===== config.mk =====
export PLATFORM = ihp-sg13g2
export DESIGN_NAME = ram_arbiter_flat
export DESIGN_NICKNAME = d
export VERILOG_FILES = /design/src/rtl/ram_arbiter_if.sv /design/src/rtl/ram_arbiter.sv /design/src/flat_wrapper.sv
export SDC_FILE = /design/constraint.sdc
export NUM_CORES = 1
export LEC_CHECK = 0
export BUFFER_PORTS_ARGS = -buffer_cell sg13g2_buf_4
export CAP_MARGIN = 20
export CORE_ASPECT_RATIO = 1.4
export CORE_UTILIZATION = 60
export CTS_CLUSTER_SIZE = 5
export DETAILED_ROUTE_END_ITERATION = 8
export HOLD_SLACK_MARGIN = 0.03
export PLACE_DENSITY = 0.82
export SLEW_MARGIN = 20
export SYNTH_ARGS = -nofsm -noshare
export SYNTH_HDL_FRONTEND = slang
export SYNTH_SLANG_ARGS = --single-unit
export TNS_END_PERCENT = 1

===== constraint.sdc =====
create_clock -name CLK -period 1.7 [get_ports CLK]
set_input_delay 0.34 -clock CLK [delete_from_list [all_inputs] [get_ports CLK]]
set_output_delay 0.34 -clock CLK [all_outputs]
set_load 0.02 [all_outputs]

===== src/rtl/ram_arbiter_if.sv =====
// CPU-side and host-side signal bundle of the program/data RAM arbiter.
// slave = arbiter side, master = CPU/host side.
interface ram_arbiter_if #(
  parameter int ADDR_W = 4,
  parameter int DATA_W = 8
);
  logic [15:0]       ctrl_wrd;
  logic [DATA_W-1:0] bus_in;
  logic              cpu_idle;
  logic              cpu_hold;
  logic [DATA_W-1:0] ram_out;
  logic              ram_oe;
  logic              host_req;
  logic              host_valid;
  logic              host_we;
  logic [ADDR_W-1:0] host_addr;
  logic [DATA_W-1:0] host_wdata;
  logic              host_gnt;
  logic              host_ack;
  logic [DATA_W-1:0] host_rdata;
  logic              cpu_conflict;

  modport slave (
    input  ctrl_wrd, bus_in, cpu_idle,
    input  host_req, host_valid, host_we, host_addr, host_wdata,
    output cpu_hold, ram_out, ram_oe,
    output host_gnt, host_ack, host_rdata, cpu_conflict
  );

  modport master (
    output ctrl_wrd, bus_in, cpu_idle,
    output host_req, host_valid, host_we, host_addr, host_wdata,
    input  cpu_hold, ram_out, ram_oe,
    input  host_gnt, host_ack, host_rdata, cpu_conflict
  );
endinterface


===== src/rtl/ram_arbiter.sv =====
// Program/data RAM + MAR shared between the microcoded CPU and a host loader port.
// Optional fairness limit on host operations per grant: define RAM_ARB_FAIR_EN.
module ram_arbiter #(
  parameter int ADDR_W = 4,
  parameter int DATA_W = 8
`ifdef RAM_ARB_FAIR_EN
  , parameter int HOST_MAX = 8
`endif
) (
  input logic         CLK,
  input logic         RST,
  ram_arbiter_if.slave bus
);

  typedef enum logic [1:0] {
    S_CPU  = 2'd0,
    S_WAIT = 2'd1,
    S_HOST = 2'd2
  } state_e;

  state_e            state_q, state_d;
  logic [ADDR_W-1:0] mar_q, mar_d;
  logic              hold_q, hold_d;
  logic              gnt_q, gnt_d;
  logic              ack_q, ack_d;
  logic              conflict_q, conflict_d;
  logic [DATA_W-1:0] rdata_q, rdata_d;

  logic [DATA_W-1:0] mem [0:(1<<ADDR_W)-1];

  logic              mi_s, rr_s, rw_s;
  logic              cpu_side_s;
  logic              host_op_s;
  logic              req_ok_s;
  logic              last_op_s;
  logic              mem_we_s;
  logic [ADDR_W-1:0] mem_waddr_s;
  logic [DATA_W-1:0] mem_wdata_s;
  logic              unused_ctrl_s;

  assign mi_s       = bus.ctrl_wrd[11];
  assign rr_s       = bus.ctrl_wrd[10];
  assign rw_s       = bus.ctrl_wrd[9];
  assign cpu_side_s = (state_q != S_HOST);
  assign host_op_s  = (state_q == S_HOST) && bus.host_req && bus.host_valid;
  assign unused_ctrl_s = ^{bus.ctrl_wrd[15:12], bus.ctrl_wrd[8:0]};

`ifdef RAM_ARB_FAIR_EN
  localparam int CNT_W = $clog2(HOST_MAX + 1);

  logic [CNT_W-1:0] cnt_q, cnt_d;
  logic             lock_q, lock_d;
  logic             seen_low_q, seen_low_d;

  assign last_op_s = host_op_s && (cnt_q == CNT_W'(HOST_MAX - 1));
  assign req_ok_s  = bus.host_req && !lock_q;

  // Lockout is released only after one full CPU instruction: idle seen low, then high.
  always_comb begin
    cnt_d      = cnt_q;
    lock_d     = lock_q;
    seen_low_d = seen_low_q;
    if (state_q != S_HOST) begin
      cnt_d = '0;
    end else if (host_op_s) begin
      cnt_d = cnt_q + CNT_W'(1);
    end else begin
      cnt_d = cnt_q;
    end
    if (last_op_s) begin
      lock_d     = 1'b1;
      seen_low_d = 1'b0;
    end else if (lock_q && !bus.cpu_idle) begin
      seen_low_d = 1'b1;
    end else if (lock_q && seen_low_q) begin
      lock_d     = 1'b0;
      seen_low_d = 1'b0;
    end else begin
      lock_d     = lock_q;
      seen_low_d = seen_low_q;
    end
  end

  always_ff @(posedge CLK) begin
    if (RST) begin
      cnt_q      <= '0;
      lock_q     <= 1'b0;
      seen_low_q <= 1'b0;
    end else begin
      cnt_q      <= cnt_d;
      lock_q     <= lock_d;
      seen_low_q <= seen_low_d;
    end
  end
`else
  assign last_op_s = 1'b0;
  assign req_ok_s  = bus.host_req;
`endif

  always_comb begin
    state_d    = state_q;
    mar_d      = mar_q;
    rdata_d    = rdata_q;
    conflict_d = conflict_q;
    ack_d      = host_op_s;

    case (state_q)
      S_CPU: begin
        if (req_ok_s) begin
          state_d = S_WAIT;
        end else begin
          state_d = S_CPU;
        end
      end
      S_WAIT: begin
        if (!bus.host_req) begin
          state_d = S_CPU;
        end else if (bus.cpu_idle) begin
          state_d = S_HOST;
        end else begin
          state_d = S_WAIT;
        end
      end
      S_HOST: begin
        if (!bus.host_req || last_op_s) begin
          state_d = S_CPU;
        end else begin
          state_d = S_HOST;
        end
      end
      default: begin
        state_d = S_CPU;
      end
    endcase

    hold_d = (state_d != S_CPU);
    gnt_d  = (state_d == S_HOST);

    if (cpu_side_s && mi_s) begin
      mar_d = bus.bus_in[ADDR_W-1:0];
    end else begin
      mar_d = mar_q;
    end

    // CPU strobes while the host owns the RAM are dropped and flagged.
    if (!cpu_side_s && (mi_s || rr_s || rw_s)) begin
      conflict_d = 1'b1;
    end else begin
      conflict_d = conflict_q;
    end

    if (host_op_s && !bus.host_we) begin
      rdata_d = mem[bus.host_addr];
    end else begin
      rdata_d = rdata_q;
    end
  end

  // Single write port; the owning side selects address and data.
  always_comb begin
    mem_we_s    = 1'b0;
    mem_waddr_s = mar_q;
    mem_wdata_s = bus.bus_in;
    if (RST) begin
      mem_we_s = 1'b0;
    end else if (host_op_s) begin
      mem_we_s    = bus.host_we;
      mem_waddr_s = bus.host_addr;
      mem_wdata_s = bus.host_wdata;
    end else if (cpu_side_s && rw_s) begin
      mem_we_s = 1'b1;
    end else begin
      mem_we_s = 1'b0;
    end
  end

  always_ff @(posedge CLK) begin
    if (mem_we_s) begin
      mem[mem_waddr_s] <= mem_wdata_s;
    end
  end

  always_ff @(posedge CLK) begin
    if (RST) begin
      state_q    <= S_CPU;
      mar_q      <= '0;
      hold_q     <= 1'b0;
      gnt_q      <= 1'b0;
      ack_q      <= 1'b0;
      conflict_q <= 1'b0;
      rdata_q    <= '0;
    end else begin
      state_q    <= state_d;
      mar_q      <= mar_d;
      hold_q     <= hold_d;
      gnt_q      <= gnt_d;
      ack_q      <= ack_d;
      conflict_q <= conflict_d;
      rdata_q    <= rdata_d;
    end
  end

  assign bus.ram_out      = mem[mar_q];
  assign bus.ram_oe       = cpu_side_s && rr_s;
  assign bus.cpu_hold     = hold_q;
  assign bus.host_gnt     = gnt_q;
  assign bus.host_ack     = ack_q;
  assign bus.host_rdata   = rdata_q;
  assign bus.cpu_conflict = conflict_q;

endmodule


===== src/flat_wrapper.sv =====
// flat-port wrapper written by rule: the top's interface ports become plain ports
module ram_arbiter_flat 
#(
  parameter int ADDR_W = 4,
  parameter int DATA_W = 8

)
  (CLK, RST, bus_ctrl_wrd, bus_bus_in, bus_cpu_idle, bus_host_req, bus_host_valid, bus_host_we, bus_host_addr, bus_host_wdata, bus_cpu_hold, bus_ram_out, bus_ram_oe, bus_host_gnt, bus_host_ack, bus_host_rdata, bus_cpu_conflict);
  ram_arbiter_if #(.ADDR_W(ADDR_W), .DATA_W(DATA_W)) bus_i ();
  input logic CLK;
  input logic RST;
  input wire logic [$bits(bus_i.ctrl_wrd)-1:0] bus_ctrl_wrd;
  input wire logic [$bits(bus_i.bus_in)-1:0] bus_bus_in;
  input wire logic [$bits(bus_i.cpu_idle)-1:0] bus_cpu_idle;
  input wire logic [$bits(bus_i.host_req)-1:0] bus_host_req;
  input wire logic [$bits(bus_i.host_valid)-1:0] bus_host_valid;
  input wire logic [$bits(bus_i.host_we)-1:0] bus_host_we;
  input wire logic [$bits(bus_i.host_addr)-1:0] bus_host_addr;
  input wire logic [$bits(bus_i.host_wdata)-1:0] bus_host_wdata;
  output wire logic [$bits(bus_i.cpu_hold)-1:0] bus_cpu_hold;
  output wire logic [$bits(bus_i.ram_out)-1:0] bus_ram_out;
  output wire logic [$bits(bus_i.ram_oe)-1:0] bus_ram_oe;
  output wire logic [$bits(bus_i.host_gnt)-1:0] bus_host_gnt;
  output wire logic [$bits(bus_i.host_ack)-1:0] bus_host_ack;
  output wire logic [$bits(bus_i.host_rdata)-1:0] bus_host_rdata;
  output wire logic [$bits(bus_i.cpu_conflict)-1:0] bus_cpu_conflict;
  assign bus_i.ctrl_wrd = bus_ctrl_wrd;
  assign bus_i.bus_in = bus_bus_in;
  assign bus_i.cpu_idle = bus_cpu_idle;
  assign bus_i.host_req = bus_host_req;
  assign bus_i.host_valid = bus_host_valid;
  assign bus_i.host_we = bus_host_we;
  assign bus_i.host_addr = bus_host_addr;
  assign bus_i.host_wdata = bus_host_wdata;
  assign bus_cpu_hold = bus_i.cpu_hold;
  assign bus_ram_out = bus_i.ram_out;
  assign bus_ram_oe = bus_i.ram_oe;
  assign bus_host_gnt = bus_i.host_gnt;
  assign bus_host_ack = bus_i.host_ack;
  assign bus_host_rdata = bus_i.host_rdata;
  assign bus_cpu_conflict = bus_i.cpu_conflict;
  ram_arbiter #(.ADDR_W(ADDR_W), .DATA_W(DATA_W)) u_core (.CLK(CLK), .RST(RST), .bus(bus_i));
endmodule

==> results of run 1 <==
==> Yosys cell counts (all sizes together) (2+ instances only) <==
| master | n | share of area (%) |
|---|---|---|
| nand3 | 6 | 0.37 |
| nand3b | 2 | 0.17 |
| nand2b | 3 | 0.22 |
| nor2 | 6 | 0.30 |
| nor2b | 16 | 1.0 |
| mux4 | 72 | 19 |
| nand4 | 4 | 0.30 |
| mux2 | 148 | 18 |
| o21ai | 12 | 0.75 |
| a22oi | 8 | 0.60 |
| a21oi | 15 | 0.93 |
| nor3 | 3 | 0.24 |
| nand2 | 21 | 1.4 |
| buf | 59 | 5.7 |
| and2 | 7 | 0.44 |
| dfrbpq | 149 | 50 |
==> sequential cells by signal (all words and copies together) (netlist names), named ones only <==
| register | cells |
|---|---|
| u_core.mem | 128 |
| u_core.bus.host_rdata | 8 |
| u_core.mar_q | 4 |
| u_core.state_q | 2 |
| u_core.bus.cpu_conflict | 1 |
| u_core.bus.cpu_hold | 1 |
| u_core.bus.host_ack | 1 |
==> stage by stage <==
stage	instance area (sq um)	cells	total power [uW]	setup WS, ps
3_3_place_gp	16230	754	6611	79.13
5_1_grt	17890	818	10990	-41.89
3_5_place_dp	16230	754	6668	45.84
4_1_cts	17830	816	10710	-4.295
6_report	17890	818	10710	-6.759
2_1_floorplan	15640	682	6363	313.6
==> worst paths after layout <==
path                                                to  slack (ps)
setup / recovery                        bus_ram_out[7]          -7
setup reg to reg           u_core.mem[14][7]$_DFFE_PP_         130
hold reg to reg   u_core.bus.cpu_conflict$_SDFFE_PP0P_         280
hold / removal    u_core.bus.cpu_conflict$_SDFFE_PP0P_         140
==> metal layers <==
layer   GRT usage, %  wire length (microns)
Metal2         29.88                  15500
Metal5             0                      0
Metal4        0.5125                   1824
Metal3         15.10                  11580
==> power breakdown <==
group,internal [uW],switching [uW]
sequential,5320,253
combinational,717,383
clock,2810,1230
total,8840,1870
==> cells by family after synthesis <==
kind of cell / after synthesis / share of synthesized area [%]
simple gates: 69 / 4.523
buf+inv: 60 / 5.707
mux: 220 / 37.32
compound gates: 35 / 2.278
other cells: 1 / 0.04984
flops: 149 / 50.13
==> area by class of cell <==
cell class / count / area [sq um]
Clock buffer: 49 / 1504
Clock inverter: 11 / 59.88
Fill cell: 883 / 5882
Inverter: 1 / 5.443
Multi-Input combinational cell: 324 / 6425
Sequential cell: 149 / 7303
Tie cell: 149 / 1081
Timing Repair Buffer: 135 / 1515
==> critical path, stage by stage (launching register included) <==
cell	delay, ps
dfrbpq_2	270
buf_1	140
mux4_1	260
mux4_1	220
buf_4	100
==> what timing repair did <==
| item | 4_1_cts | 5_1_grt |
|---|---|---|
| resized for setup | 7 | 9 |
| setup buffers | 2 | 2 |
| endpoints found under the setup margin | 8 | 28 |
| pin swaps | 0 | 1 |
==> results.sh, run 1 <==
export IMPL_cp_end_kind="primary output"
export IMPL_fin_skew_ps=7.924
export IMPL_fmax_mhz=585.9
export IMPL_max_slew_margin_pct=71.75
export IMPL_grt_max_degree=17
export IMPL_peakVddDrop_v=0.005710
export IMPL_die_h_microns=219.3
export IMPL_dr_first_iter_drc_count=380
export IMPL_setup_slack_ps=-6.759
export IMPL_synth_seq_cells=149
export IMPL_period_minus_slack_ps=1707
export IMPL_cp_max_fo=7
export IMPL_layout_common_cells="149 x tiehi, 147 x dfrbpq_1, 145 x mux2_1, 72 x mux4_1, 58 x buf_1"
export IMPL_grt_usage_pct=10.90
export IMPL_grt_pass1_wl_microns=43650
export IMPL_io_buffer_count=49
export IMPL_reg2reg_from="u_core.state_q[1]$_SDFF_PP0_"
export IMPL_avgViaCountPerCell=6.495
export IMPL_drive_gt1_share_pct=17.97
export IMPL_rsz0062_at_grt="true"
export IMPL_leakage_uw=0.5198
export IMPL_die_area_sq_um=36550
export IMPL_cts_root_buf="buf_8"
export IMPL_fin_util_pct=75.26
export IMPL_io_pins=63
export IMPL_cp_start_kind="flip-flop"
export IMPL_clk_pin_slew_worst_paths_ps=30
export IMPL_drv_fanout=1
export IMPL_dr_pass1_iters=4
export IMPL_yosysUniqueCellTypes=27
export IMPL_die_w_microns=166.7
export IMPL_grt_pass1_vias=5492
export IMPL_grt_antenna_before_repair=0
export IMPL_yosysWarningCount=1
export IMPL_drc=0
export IMPL_wirelength_microns=28900
export IMPL_tapCellCount=0
export IMPL_coreArea_sq_um=23780
export IMPL_power_density_nw_per_um2=598.6
export IMPL_syn_area_per_cell_sq_um=27.27
export IMPL_vias=5313
export IMPL_rows=48
export IMPL_synth_ff_type="dfrbpq_1"
export IMPL_status="finished with violations"
export IMPL_violations="fanout limit, setup timing"
export IMPL_whs_ps=135.6
export IMPL_gp_congestion=0.5179
export IMPL_hp_class="in -> reg"
export IMPL_grt_overflow=0
export IMPL_synth_yosys_seq_area_share_pct=50.13
export IMPL_antennaDiodeCount=0
export IMPL_nNetsFinal=851
export IMPL_start_util_pct=61.25
export IMPL_area_delta_synth_final_pct=22.88
export IMPL_timing_hold_worst_path_depth=2
export IMPL_insertion_delay_ps=370
export IMPL_final_common_cell="tiehi"
export IMPL_hold_violations=0
export IMPL_synth_cells=534
export IMPL_final_max_slew_violation_count=0
export IMPL_cts_max_path_buffers=3
export IMPL_routedWlPerCell_microns=35.33
export IMPL_cts_tree="done"
export IMPL_critPathArrivalTime_ps=1370
export IMPL_drv_cap=0
export IMPL_setup_violations=1
export IMPL_h_tree_depth=5
export IMPL_crit_type="reg -> out"
export IMPL_numCtsBuffers=49
export IMPL_reg2reg_depth=6
export IMPL_final_setup_tns_ps=-6.759
export IMPL_dp_hpwl_microns=20700
export IMPL_hold_path_startpoint="RST"
export IMPL_ctsHoldBuffers=0
export IMPL_ant_nets=0
export IMPL_synthesis_area_sq_um=14560
export IMPL_worst_slew_pin_slew_ps=708.4
export IMPL_period_share_pct=100.4
export IMPL_critical_path_required_ps=1360
export IMPL_cts_sinks=149
(Power assumes the default switching activity.)
==> run 2: changes to the inputs <==
--- a/config.mk
+++ b/config.mk
@@ -7,12 +7,14 @@
 export LEC_CHECK = 0
 export BUFFER_PORTS_ARGS = -buffer_cell sg13g2_buf_4
 export CAP_MARGIN = 20
+export CELL_PAD_IN_SITES_DETAIL_PLACEMENT = 2
+export CELL_PAD_IN_SITES_GLOBAL_PLACEMENT = 2
 export CORE_ASPECT_RATIO = 1.4
-export CORE_UTILIZATION = 60
+export CORE_UTILIZATION = 46
 export CTS_CLUSTER_SIZE = 5
 export DETAILED_ROUTE_END_ITERATION = 8
 export HOLD_SLACK_MARGIN = 0.03
-export PLACE_DENSITY = 0.82
+export PLACE_DENSITY_LB_ADDON = 0.1
 export SLEW_MARGIN = 20
 export SYNTH_ARGS = -nofsm -noshare
 export SYNTH_HDL_FRONTEND = slang
==> constraint.sdc (replaced) <==
create_clock -name CLK -period 1.7 [get_ports CLK]
set_input_delay 0.17 -clock CLK [delete_from_list [all_inputs] [get_ports CLK]]
set_output_delay 0.17 -clock CLK [all_outputs]
set_load 0.02 [all_outputs]
==> results.sh, run 2 (synthesized netlist as in run 1, its figures left out) <==
export IMPL_path_delay_family="buffers and inverters"
export IMPL_use_metal4_pct=0.3819
export IMPL_routedWlPerCell_microns=40.67
export IMPL_avgViaCountPerCell=6.350
export IMPL_cts_sinks=149
export IMPL_final_setup_tns_ps=0
export IMPL_ant_nets=0
export IMPL_start_util_pct=46.77
export IMPL_die_area_sq_um=45510
export IMPL_power_frac_comb_pct=10.4
export IMPL_worst_slew_pin_slew_ps=494.5
export IMPL_worstPathCellList="buf_8 > buf_1 > mux4_1 > mux4_1 > buf_4"
export IMPL_final_max_slew_violation_count=0
export IMPL_timing_hold_worst_path_depth=3
export IMPL_dr_first_iter_drc_count=271
export IMPL_grt_antenna_before_repair=0
export IMPL_cts_setup_buffers=0
export IMPL_critical_path_max_stage_delay_ps=310
export IMPL_top_register="u_core.mem"
export IMPL_largest_reg_flops=128
export IMPL_period_share_pct=95.56
export IMPL_die_w_microns=185.4
export IMPL_critPathArrivalTime_ps=1450
export IMPL_dr_pass1_iters=4
export IMPL_violations="fanout limit"
export IMPL_switching_share_pct=17.82
export IMPL_wirelength_microns=33190
export IMPL_h_tree_depth=5
export IMPL_grt_max_degree=17
export IMPL_critical_path_required_ps=1530
export IMPL_layout_common_cells="149 x tiehi, 147 x dfrbpq_1, 145 x mux2_1, 72 x mux4_1, 56 x buf_4"
export IMPL_drv_fanout=1
export IMPL_die_h_microns=245.5
export IMPL_power_switching_uw=1919
export IMPL_cp_max_fo=8
export IMPL_pwr_share_clk_pct=37.9
export IMPL_hold_violations=0
export IMPL_cts_tree="done"
export IMPL_grt_pass1_wl_microns=48970
export IMPL_crit_type="reg -> out"
export IMPL_drive_gt1_share_pct=17.89
export IMPL_fmax_mhz=615.6
export IMPL_whs_ps=51.77
export IMPL_io_pins=63
export IMPL_peakVddDrop_v=0.01352
export IMPL_period_minus_slack_ps=1625
export IMPL_nNetsFinal=849
export IMPL_final_common_cell="tiehi"
export IMPL_n_fill_cell=1676
export IMPL_rsz0062_at_grt="false"
export IMPL_seqPwrFrac_pct=51.8
export IMPL_power_density_nw_per_um2=601.1
export IMPL_grt_use_metal2_pct=26.45
export IMPL_dp_hpwl_microns=23580
export IMPL_max_slew_margin_pct=80.28
export IMPL_crit_cells=5
export IMPL_cp_start_kind="flip-flop"
export IMPL_gp_congestion=0.5028
export IMPL_antennaDiodeCount=0
export IMPL_tapCellCount=0
export IMPL_rows=55
export IMPL_numCtsBuffers=49
export IMPL_drc=0
export IMPL_grt_pass1_vias=5759
export IMPL_clk_pin_slew_worst_paths_ps=30
export IMPL_io_buffer_count=49
export IMPL_coreArea_sq_um=31140
export IMPL_cts_max_path_buffers=3
export IMPL_grt_busiest_layer="Metal2"
export IMPL_insertion_delay_ps=370
export IMPL_worst_path_buf_inv=3
export IMPL_internal_power_uw=8847
export IMPL_cp_end_kind="primary output"
export IMPL_hp_class="in -> reg"
export IMPL_fin_skew_ps=7.211
export IMPL_cts_root_buf="buf_8"
export IMPL_vias=5182
export IMPL_use_metal3_pct=14.30
export IMPL_area_delta_synth_final_pct=23.01
export IMPL_leakage_uw=0.9459
export IMPL_reg2reg_depth=6
export IMPL_drv_cap=0
export IMPL_crit_top_cell="mux4_1"
export IMPL_grt_usage_pct=10.00
export IMPL_status="finished with violations"
export IMPL_slowest_stage="dfrbpq_2"
export IMPL_setup_violations=0
export IMPL_grt_overflow=0
-- run 2: power by group through the flow --
| stage | clock network, uW | registers, uW | logic (uW) |
|---|---|---|---|
| after floorplan | 0 | 5480 | 879 |
| after global placement | 0 | 5580 | 1050 |
| after detailed placement | 0 | 5600 | 1090 |
| after CTS | 4100 | 5570 | 1110 |
| after global routing | 4280 | 5610 | 1200 |
| final | 4080 | 5570 | 1120 |
-- run 2: cell type report --
type | count | area, sq um | share of cell area, %
tie cells | 149 | 1081 | 6.037
repair buffers | 133 | 1531 | 8.549
flip-flops and latches | 149 | 7303 | 40.77
clock buffers | 49 | 1504 | 8.397
clock inverters | 11 | 59.88 | 0.3342
multi-input cells | 324 | 6428 | 35.89
inverters | 1 | 5.443 | 0.03039
-- run 2: per-layer routing --
| metal | wire length [microns] | up-vias | part of all wire [%] |
|---|---|---|---|
| Metal5 | 0 | - | 0 |
| Metal4 | 1011 | 0 | 3.0 |
| Metal3 | 13360 | 113 | 40 |
| Metal2 | 18810 | 2438 | 57 |
| Metal1 | - | 2631 | - |
-- run 2: through the flow --
stage                     cell area (sq um)  setup WS [ps]  std cells  power (uW)  util [%]
after global routing                  17910          1.101        816       11080     57.54
after global placement                16180          143.2        747        6634     51.97
after detailed placement              16180          62.34        747        6689     51.97
after CTS                             17900          40.73        816       10790     57.51
final                                 17910          75.47        816       10770     57.54
after floorplan                       15640          445.0        682        6363         -
-- run 2: what timing repair did --
item                                    CTS  global route
resized for setup                         3             4
endpoints found under the setup margin    7            70
hold buffers                              9             0
hold endpoints to repair                 11             0
-- run 2: path summary, 6_finish.rpt --
path,from,endpoint,slack [ps]
worst max register to register,u_core.state_q[1]$_SDFF_PP0_,u_core.mem[4][1]$_DFFE_PP_,130
worst max-delay path,flip-flop,bus_ram_out[0],80
worst min register to register,u_core.bus.cpu_conflict$_SDFFE_PP0P_,u_core.bus.cpu_conflict$_SDFFE_PP0P_,310
worst min-delay path,bus_ctrl_wrd[11],u_core.mar_q[0]$_SDFFE_PP0P_,50
-- run 2: tightest hold or removal path, delay by kind of cell --
family / cells / cell delay, ps
AOI/OAI and AO/OA: 1 / 90
and+or+nand+nor: 1 / 50
buffers and inverters: 1 / 70
==> run 3: changes to the inputs <==
--- a/config.mk
+++ b/config.mk
@@ -10,6 +10,7 @@
 export CELL_PAD_IN_SITES_DETAIL_PLACEMENT = 2
 export CELL_PAD_IN_SITES_GLOBAL_PLACEMENT = 2
 export CORE_ASPECT_RATIO = 1.4
+export CORE_MARGIN = 35
 export CORE_UTILIZATION = 46
 export CTS_CLUSTER_SIZE = 5
 export DETAILED_ROUTE_END_ITERATION = 8
==> results.sh, run 3 (synthesized netlist as in run 1, its figures left out) <==
export IMPL_status="finished with violations"
export IMPL_violations="fanout limit"
export IMPL_avgViaCountPerCell=6.424
export IMPL_nNetsFinal=849
export IMPL_grt_busiest_layer="Metal2"
export IMPL_critical_path_required_ps=1530
export IMPL_use_metal4_pct=0.007068
export IMPL_internal_power_uw=8849
export IMPL_critPathArrivalTime_ps=1530
export IMPL_insertion_delay_ps=370
export IMPL_top_register="u_core.mem"
export IMPL_pwr_share_clk_pct=37.6
export IMPL_drc=0
export IMPL_layout_common_cells="149 x tiehi, 147 x dfrbpq_1, 143 x mux2_1, 72 x mux4_1, 57 x buf_4"
export IMPL_start_util_pct=47.49
export IMPL_final_max_slew_violation_count=0
export IMPL_drv_fanout=1
export IMPL_power_uw=10750
export IMPL_period_share_pct=99.91
export IMPL_path_delay_family="multiplexers"
export IMPL_final_common_cell="tiehi"
export IMPL_grt_pass1_vias=5845
export IMPL_grt_antenna_before_repair=0
export IMPL_io_pins=63
export IMPL_coreArea_sq_um=30670
export IMPL_peakVddDrop_v=0.008232
export IMPL_cts_root_buf="buf_8"
export IMPL_grt_max_degree=17
export IMPL_drive_gt1_share_pct=18.50
export IMPL_worst_path_buf_inv=2
export IMPL_h_tree_depth=5
export IMPL_cts_sinks=149
export IMPL_dp_cells=745
export IMPL_hp_class="in -> reg"
export IMPL_use_metal3_pct=11.07
export IMPL_final_setup_tns_ps=0
export IMPL_grt_overflow=0
export IMPL_fmax_mhz=588.8
export IMPL_die_w_microns=220.4
export IMPL_largest_reg_flops=128
export IMPL_switching_share_pct=17.66
export IMPL_dr_first_iter_drc_count=240
export IMPL_rows=54
export IMPL_whs_ps=71.19
export IMPL_seqPwrFrac_pct=51.9
export IMPL_n_fill_cell=1597
export IMPL_drv_cap=0
export IMPL_antennaDiodeCount=0
export IMPL_cp_max_fo=8
export IMPL_numCtsBuffers=49
export IMPL_io_buffer_count=49
export IMPL_crit_type="reg -> out"
export IMPL_fin_skew_ps=6.418
export IMPL_power_switching_uw=1899
export IMPL_area_delta_synth_final_pct=23.41
export IMPL_worstPathCellList="buf_4 > mux4_1 > mux4_1 > buf_4"
export IMPL_fin_util_pct=58.60
export IMPL_grt_pass1_wl_microns=49230
export IMPL_die_area_sq_um=61820
export IMPL_ant_nets=0
export IMPL_power_frac_comb_pct=10.5
export IMPL_cp_end_kind="primary output"
export IMPL_worst_slew_pin_slew_ps=806.1
export IMPL_dr_pass1_iters=4
export IMPL_wirelength_microns=33990
export IMPL_leakage_uw=0.9220
export IMPL_vias=5242
export IMPL_cts_max_path_buffers=3
export IMPL_cp_start_kind="flip-flop"
export IMPL_rsz0062_at_grt="true"
export IMPL_tapCellCount=0
export IMPL_critical_path_max_stage_delay_ps=320
export IMPL_clk_pin_slew_worst_paths_ps=20
export IMPL_hold_violations=0
export IMPL_setup_violations=0
export IMPL_cts_tree="done"
export IMPL_hold_path_startpoint="bus_cpu_idle"
export IMPL_slowest_stage="dfrbpq_2"
export IMPL_dp_hpwl_microns=24890
export IMPL_grt_usage_pct=7.393
export IMPL_power_density_nw_per_um2=598.1
export IMPL_gp_congestion=0.5009
export IMPL_fin_cells=816
export IMPL_grt_use_metal2_pct=19.38
export IMPL_max_slew_margin_pct=67.85
export IMPL_period_minus_slack_ps=1698
export IMPL_die_h_microns=280.5
export IMPL_reg2reg_from="u_core.state_q[0]$_SDFF_PP0_"
export IMPL_routedWlPerCell_microns=41.65
run 3: worst paths after layout:
path,endpoint,slack (ps),cells past startpoint
setup / recovery,bus_ram_out[5],2,4
hold / removal,u_core.state_q[1]$_SDFF_PP0_,70,4
setup reg to reg,u_core.bus.host_rdata[7]$_SDFFE_PP0P_,100,6
hold reg to reg,u_core.bus.cpu_conflict$_SDFFE_PP0P_,300,2
run 3: layout make-up:
cell class	count	area, sq um	share of cell area [%]
flip-flops and latches	149	7303	40.64
multi-input cells	324	6432	35.79
repair buffers	133	1586	8.824
clock buffers	49	1504	8.370
tie cells	149	1081	6.017
clock inverters	11	59.88	0.3332
inverters	1	5.443	0.03029
run 3: metrics by stage:
stage / setup WS (ps) / area (sq um)
4_1_cts: -3.019 / 17930
3_3_place_gp: 125.6 / 16210
5_1_grt: -57.98 / 17970
2_1_floorplan: 445.0 / 15640
6_report: 1.579 / 17970
3_5_place_dp: 51.34 / 16210
run 3: worst reg2reg max path: cells and delay by family (launching register included):
kind,cells,stage delay [ps]
simple gates,3,790
compound gates,2,320
flops,1,210
buf+inv,1,130
run 3: layer usage:
layer   wire [microns]  vias to the layer above
Metal1               -                     2626
Metal2           19420                     2565
Metal4             309                        0
Metal3           14260                       51
Metal5               0                        -
run 3: power groups by stage:
| stage | clock network (uW) | logic [uW] | registers [uW] |
|---|---|---|---|
| after floorplan | 0 | 879 | 5480 |
| after global placement | 0 | 1060 | 5580 |
| after detailed placement | 0 | 1100 | 5610 |
| after CTS | 4070 | 1120 | 5570 |
| after global routing | 4230 | 1210 | 5600 |
| final | 4040 | 1130 | 5570 |
run 3: what timing repair did:
item | CTS | global route
endpoints found under the hold margin | 11 | 0
resized for setup | 3 | 5
setup buffers | 0 | 2
endpoints found under the setup margin | 8 | 50
hold buffers | 9 | 0
pin swaps | 0 | 2
